===== src/rtl/alu_ctrl_fsm.sv =====
// alu_ctrl_fsm: multi-cycle instruction sequencer for the 16-bit datapath ALU.
// Fetches instructions over a req/valid handshake, decodes them into ALU
// select codes and register-file addresses, and updates the PC and a sticky
// overflow flag from the ALU's branch/overflow results.
//
// state  | meaning
// -------+----------------------------------------------------------------
// IDLE   | waiting for start; no fetch outstanding
// FETCH  | imem_req high at imem_addr=pc until imem_valid, then latch ir
// DECODE | one cycle for rf_ra1/rf_ra2 to settle; HALT opcode exits here
// EXEC   | one cycle: alu_s driven, rf_we pulsed for ALU ops, pc updated
// HALT   | frozen at the HALT instruction's pc; only reset leaves
//
// Instruction format: opcode=ir[15:12] ra=ir[11:9] rb=ir[8:6] rd=ir[5:3]
// imm6=ir[5:0] (signed, branches only). The branch offset is sign-extended
// to PC_W bits, so PC_W must be at least 6.

module alu_ctrl_fsm #(
   parameter int          PC_W     = 8,
   parameter int unsigned START_PC = 0
) (
   input  logic            clk,
   input  logic            rst,
   input  logic            start,
   output logic            imem_req,
   output logic [PC_W-1:0] imem_addr,
   input  logic            imem_valid,
   input  logic [15:0]     imem_rdata,
   output logic [2:0]      rf_ra1,
   output logic [2:0]      rf_ra2,
   output logic [2:0]      rf_wa,
   output logic            rf_we,
   output logic [3:0]      alu_s,
   input  logic            alu_ovf,
   input  logic            alu_take_branch,
   output logic [PC_W-1:0] pc,
   output logic            ovf_flag,
   output logic            halted,
   output logic            busy
);

   typedef enum logic [2:0] {
      S_IDLE   = 3'd0,
      S_FETCH  = 3'd1,
      S_DECODE = 3'd2,
      S_EXEC   = 3'd3,
      S_HALT   = 3'd4
   } state_t;

   localparam logic [3:0] OP_ADD  = 4'b0000;
   localparam logic [3:0] OP_NOT  = 4'b0001;
   localparam logic [3:0] OP_AND  = 4'b0010;
   localparam logic [3:0] OP_OR   = 4'b0011;
   localparam logic [3:0] OP_SRA  = 4'b0100;
   localparam logic [3:0] OP_SLL  = 4'b0101;
   localparam logic [3:0] OP_BEQZ = 4'b0110;
   localparam logic [3:0] OP_BNEZ = 4'b0111;
   localparam logic [3:0] OP_XOR  = 4'b1000;
   localparam logic [3:0] OP_HALT = 4'b1111;

   state_t          r_state;
   logic [PC_W-1:0] r_pc;
   logic [15:0]     r_ir;
   logic            r_ovf;

   state_t          w_state_nxt;
   logic [PC_W-1:0] w_pc_nxt;
   logic [15:0]     w_ir_nxt;
   logic            w_ovf_nxt;

   logic [3:0]      w_opcode;
   logic            w_is_alu;
   logic            w_is_branch;
   logic            w_is_halt;
   logic [PC_W-1:0] w_pc_inc;
   logic [PC_W-1:0] w_imm_ext;

   assign w_opcode    = r_ir[15:12];
   assign w_pc_inc    = r_pc + PC_W'(1);
   assign w_imm_ext   = PC_W'($signed(r_ir[5:0]));
   assign w_is_branch = (w_opcode == OP_BEQZ) || (w_opcode == OP_BNEZ);
   assign w_is_halt   = (w_opcode == OP_HALT);

   // Opcode class decode; anything not listed is a NOP.
   always_comb begin
      w_is_alu = 1'b0;
      case (w_opcode)
         OP_ADD, OP_NOT, OP_AND, OP_OR,
         OP_SRA, OP_SLL, OP_XOR: w_is_alu = 1'b1;
         default:                w_is_alu = 1'b0;
      endcase
   end

   // Register-file addresses follow ir directly so operands settle in DECODE.
   assign rf_ra1    = r_ir[11:9];
   assign rf_ra2    = r_ir[8:6];
   assign rf_wa     = r_ir[5:3];
   assign imem_addr = r_pc;
   assign pc        = r_pc;
   assign ovf_flag  = r_ovf;

   // State register and architectural state, cleared asynchronously.
   always_ff @(posedge clk or posedge rst) begin
      if (rst) begin
         r_state <= S_IDLE;
         r_pc    <= PC_W'(START_PC);
         r_ir    <= '0;
         r_ovf   <= 1'b0;
      end else begin
         r_state <= w_state_nxt;
         r_pc    <= w_pc_nxt;
         r_ir    <= w_ir_nxt;
         r_ovf   <= w_ovf_nxt;
      end
   end

   // Next-state, PC/IR/flag update and Moore-style control outputs.
   always_comb begin
      w_state_nxt = r_state;
      w_pc_nxt    = r_pc;
      w_ir_nxt    = r_ir;
      w_ovf_nxt   = r_ovf;
      imem_req    = 1'b0;
      rf_we       = 1'b0;
      alu_s       = 4'b0000;
      halted      = 1'b0;
      busy        = 1'b0;

      case (r_state)
         S_IDLE: begin
            if (start) w_state_nxt = S_FETCH;
         end

         S_FETCH: begin
            busy     = 1'b1;
            imem_req = 1'b1;
            if (imem_valid) begin
               w_ir_nxt    = imem_rdata;
               w_state_nxt = S_DECODE;
            end
         end

         S_DECODE: begin
            busy        = 1'b1;
            w_state_nxt = w_is_halt ? S_HALT : S_EXEC;
         end

         S_EXEC: begin
            busy        = 1'b1;
            w_state_nxt = S_FETCH;
            w_pc_nxt    = w_pc_inc;
            if (w_is_alu) begin
               alu_s = w_opcode;
               rf_we = 1'b1;
               // Overflow is only meaningful for ADD; other ops may raise alu_ovf.
               if ((w_opcode == OP_ADD) && alu_ovf) w_ovf_nxt = 1'b1;
            end else if (w_is_branch) begin
               alu_s = w_opcode;
               if (alu_take_branch) w_pc_nxt = w_pc_inc + w_imm_ext;
            end
         end

         S_HALT: begin
            halted = 1'b1;
         end

         default: begin
            w_state_nxt = S_IDLE;
         end
      endcase
   end

endmodule


===== config.mk =====
export PLATFORM = asap7
export DESIGN_NAME = alu_ctrl_fsm
export DESIGN_NICKNAME = d
export VERILOG_FILES = /design/src/rtl/alu_ctrl_fsm.sv
export SDC_FILE = /design/constraint.sdc
export NUM_CORES = 1
export LEC_CHECK = 0
export BUFFER_PORTS_ARGS = -buffer_cell BUFx2_ASAP7_75t_R
export CORE_AREA = 1 1 8.5 8.7
export CORNER = TC
export CTS_CLUSTER_SIZE = 30
export DETAILED_ROUTE_END_ITERATION = 7
export DIE_AREA = 0 0 9.5 9.7
export GPL_ROUTABILITY_DRIVEN = 0
export PLACE_DENSITY = 0.79
export RECOVER_POWER = 25
export SLEW_MARGIN = 40
export SYNTH_ARGS = -nofsm -noshare
export SYNTH_HDL_FRONTEND = slang
export SYNTH_SLANG_ARGS = --single-unit

===== constraint.sdc =====
# times in ps, capacitances in fF
create_clock -name clk -period 530 [get_ports clk]
set_clock_uncertainty 10 [all_clocks]
set_input_delay 106 -clock clk [delete_from_list [all_inputs] [get_ports clk]]
set_output_delay 106 -clock clk [all_outputs]
set_load 5 [all_outputs]

* After elaboration in Yosys (flattened, before gate mapping)
Cells that the tools add are included.
** Storage, ports and cells
- Bits in registers :: 28
- Input port bits :: 22
- Logic and storage cells :: 47
** Cells by class
- Add/subtract/negate cells :: 2
- Equality and inequality tests :: 15
- Mux-type cells :: 16
- Bitwise gates (word level) :: 1
- Reduce and logical (&&, ||, !) cells :: 9
** Operators by type and width (count)
- 8-bit two-way mux :: 3
- 4-bit by 3-bit == test with 1-bit output, second input constant :: 4
- 3-bit case mux with 5 select lines :: 1
- 4-bit two-way mux :: 3
- 3-bit two-way mux :: 3
- 8-bit by 1-bit adder with 8-bit output, second input constant :: 1
- 8-bit adder :: 1
- 4-bit by 2-bit == test with 1-bit output, second input constant :: 2
- 4-bit == test, second input constant :: 2
- 7-bit OR reduction :: 1
- 3-bit by 2-bit == test with 1-bit output, second input constant :: 2
- 1-bit two-way mux :: 6
- 3-bit AND reduction :: 2
- 4-bit by 1-bit == test with 1-bit output, second input constant :: 1
- 4-bit logical NOT :: 1
- 2-bit inequality test, second input constant :: 2
- 3-bit by 1-bit == test with 1-bit output, second input constant :: 1
- 3-bit == test, second input constant :: 1
- 3-bit logical NOT :: 1
- 3-bit OR reduction :: 1
- 2-bit AND reduction :: 1
- 1-bit logical AND :: 1
- 1-bit logical OR :: 1
- 1-bit inverter :: 1

* Logic depth before layout (Yosys ltp)
- Depth in word-level cells :: 5
- Mapped depth :: 11
- Depth with buffers taken out :: 10

* Least setup slack after synthesis
OpenSTA, ideal clock, no wires.
- Path type :: register to register
- From :: register r_pc[1], in the netlist imem_addr[1]
- To :: register r_pc[6], in the netlist imem_addr[6]
- Setup time :: 8.5 ps
- Arrival :: 403.1 ps
- Data required time :: 511.5 ps
- Slack :: 108.4 ps
- Cell stages (with the launch flop) :: 10
- Path buffers :: 0
- Path through :: DFFASRHQNx1 XOR2x2 FAx1 AND4x1 OA33x2 OA211x2 OR4x1 AO32x1 OR4x1 OA211x2
** Between the ends
- Cells in the longest elaborated chain, start to end :: 5
** RTL lines
- from (decl) :: line 62 : logic [PC_W-1:0] r_pc;
- from (signal assigned) :: line 106 : r_pc <= PC_W'(START_PC);
- from (signal assigned) :: line 111 : r_pc <= w_pc_nxt;
- 8-bit by 1-bit adder with 8-bit output * :: line 79 : assign w_pc_inc = r_pc + PC_W'(1);
- 8-bit adder :: line 159 : if (alu_take_branch) w_pc_nxt = w_pc_inc + w_imm_ext;
- 8-bit two-way mux :: line 159
- 8-bit two-way mux :: line 157 : end else if (w_is_branch) begin
- 8-bit two-way mux * :: line 152 : if (w_is_alu) begin
Mark *: on every way between the ends. The rest lies on a longest branch, timed or not.
A chain may end at the register's enable or synchronous reset.

* Worst setup path after layout
- From :: register r_pc[0], in the netlist imem_addr[0]
- To :: register r_pc[6], in the netlist imem_addr[6]
Same word-level chain as after synthesis.

==> run metrics <==
Yosys top cell by area=DFFASRHQNx1; final hold violation count=0; Max stage delay on crit path=97 ps; WHS Endpoint=r_ir[14]$_DFFE_PP0P_; RSZ-0062 raised after global routing=false; H-tree depth=1; Async SR Flop Fraction=100%; root buf cell=BUFx2; synth warn=1; combinational family with the most area after synthesis=simple AND/OR/NAND/NOR gates; Die X-Extent=9.50 µm; hold_buf cts=0; CP bufs+invs=0; total grt overflow=0; Clock Path Buffers=2; Core Area=56.3 µm²; Mapped Cells=226; Power Dens Cells=15500 nW/µm²; dpl cell area=33.8 µm²; TritonCTS clock tree=built; Slowest cell on crit path=DFFASRHQNx1; reg2reg start=imem_addr[0]$_DFFE_PP0P_; Final Setup Violations=0; port buffer count=55; crit-path cells=XOR2x2, FAx1, AND4x1, OA33x2, OA211x2, OR4x1, AO32x1, OR4x1, OA211x2; Detail Route Antenna Nets=0; pin count of the biggest net entering global routing=29; DRC Markers=0; mapped cell area=28.9 µm²; Hold Crit Class=in -> reg; period utilization=approximately 85%; fin area=34.1 µm²; Post-Route WL=532 µm; Area Overhead vs Synth=17.7%; register bit total from synthesis=28; Rows=28; Adder-Cell Fraction of Synth Area=1.86%; Max VDD drop=approximately 2900 µV; # diodes=0; Post-Route Setup TNS=0 ps; DR vias/cell=6.30; critical path peak fanout=9; status=completed; # resized after CTS=0; max-cap violations=0; Critical Path RT=~570 ps; Hold Slack=53.1 ps; final net count=311; Fillers=336; R2R Setup Slk=81 ps; first-pass GRT wire length=877 µm; Die Ht=9.70 µm; Post-CTS Setup Inserts=0; Top FF cell, synth=DFFASRHQNx1; multi-input logic area=around 15 µm²; reg2reg end=imem_addr[6]$_DFFE_PP0P_; share of cells above drive strength 1=42.0%; post-synthesis sequential area ratio=36.7%; Top Ports=56; Synth top area share=36.7%; xor-xnor portion of the synthesized cell area=under 10%; die area=92.2 µm²; Avg Inst Size Synth=0.128 µm²; cts bufs inserted=3; minimum clock period=449 ps; leading cell types by count after synthesis=28 x DFFASRHQNx1, 28 x INVx1, 24 x BUFx2, 24 x OA21x2, 16 x AO21x1; clk sinks=28; Initial Utilization=approximately half; via count=2153; Synth area leaders=DFFASRHQNx1 37%, OA21x2 8.5%, XNOR2x2 7.8%; CP delay by family, top=compound AO/OA/AOI/OAI gates; Worst setup SP type=register; DR pass1 iterations=3; Clk pin slew, worst setup/hold paths=51 ps; Max Freq=2.23 GHz; Detailed Place HPWL=407 µm; Tot GR Track Use=between 7 and 8%; Pleak=approximately 0.024 µW; Hold Startpoint=imem_rdata[14]; clock latency on the worst-skew pair=54 ps; wire length per cell=1.56 µm; post-synthesis compound-gate area fraction=19.1%; simple-gate portion of the synthesized area=22.2%; Reg area=10.6 µm²; Setup CP Type=reg -> reg; max-slew violation count=0; crit path DAT=493 ps; R2R cell count=9; synth unique cells=30; Worst Setup End Kind=register; Detailed Route Iter0 Violations=61; worst rel slew slack=23.7%; vias in the first global route=1994; actual slew at the worst max-slew pin=~240 ps; hold path depth=2
power by group:
group,total (µW),internal [µW],leakage (µW),switching [µW]
sequential,143,107,0.00517,36.9
combinational,357,167,0.0183,190
clock,26.8,6.77,0.000281,20.1
layout by cell type, fill, tap and decap left out, types with 7 or more instances in the layout:
cell type,synthesis,final
INVx1,28,28
AND2x2,8,8
BUFx2,24,58
OA21x2,24,24
DFFASRHQNx1,28,28
XNOR2x2,14,14
OR3x1,9,9
NAND2x1,14,14
OA211x2,7,7
AND3x1,13,13
AO21x1,16,16
NOR2x1,7,7
TIEHIx1,1,28
layout make-up:
| type | count | share of cell area (%) |
|---|---|---|
| Tap cell | 56 | 4.79 |
| Inverter | 28 | 3.60 |
| Multi-Input combinational cell | 143 | 44.2 |
| Timing Repair Buffer | 55 | 11.8 |
| Sequential cell | 28 | 31.2 |
| Tie cell | 28 | 3.60 |
| Clock buffer | 3 | 0.642 |
| Clock inverter | 1 | 0.214 |
flip-flops by register name, indices dropped and copies added (netlist names):
name	count
r_state	3
imem_addr	8
ovf_flag	1
r_ir	16
cell families (layout without fill, tap and decap cells):
| kind of cell | Yosys count | in the layout |
|---|---|---|
| other | 1 | 28 |
| buffers and inverters | 54 | 87 |
| AND/OR/NAND/NOR | 70 | 70 |
| AO/OA/AOI/OAI | 54 | 54 |
| adder cells (fa/ha/maj) | 3 | 3 |
| XOR/XNOR | 16 | 16 |
| flip-flops | 28 | 28 |
routing by layer:
layer / vias up / wire length [µm] / track usage (%)
M5: 0 / 14 / 1.93
M3: 136 / 258 / 14.2
M1: 829 / - / -
M2: 1159 / 196 / 15.8
M6: 0 / 0 / 0
M7: - / 0 / 0
M4: 29 / 62 / 3.24
metrics by stage:
step	util, %	std cells	setup WS (ps)	total power, µW
after floorplan	-	253	108	469
after global placement	59.9	338	91.1	500
after detailed placement	60.0	338	85.9	504
after CTS	60.5	342	80.6	529
after global routing	60.5	342	69.6	547
final	60.5	342	81.4	527
how the worst max path moves through the flow:
stage                        startpoint                  endpoint  slack [ps]  cells past startpoint
2_1_floorplan  imem_addr[1]$_DFFE_PP0P_  imem_addr[6]$_DFFE_PP0P_         108                      9
5_1_grt        imem_addr[0]$_DFFE_PP0P_  imem_addr[6]$_DFFE_PP0P_          70                      9
6_report       imem_addr[0]$_DFFE_PP0P_  imem_addr[6]$_DFFE_PP0P_          81                      9
3_5_place_dp   imem_addr[0]$_DFFE_PP0P_  imem_addr[6]$_DFFE_PP0P_          86                      9
4_1_cts        imem_addr[0]$_DFFE_PP0P_  imem_addr[6]$_DFFE_PP0P_          81                      9
3_3_place_gp   imem_addr[0]$_DFFE_PP0P_  imem_addr[6]$_DFFE_PP0P_          91                      9
worst register-to-register path: stages (launching register included):
cell         delay (ps)
DFFASRHQNx1          97
XOR2x2               49
FAx1                 35
AND4x1               31
OA33x2               39
OA211x2              33
OR4x1                47
AO32x1               35
OR4x1                36
OA211x2              37
Power figures use the tool's default switching activity.
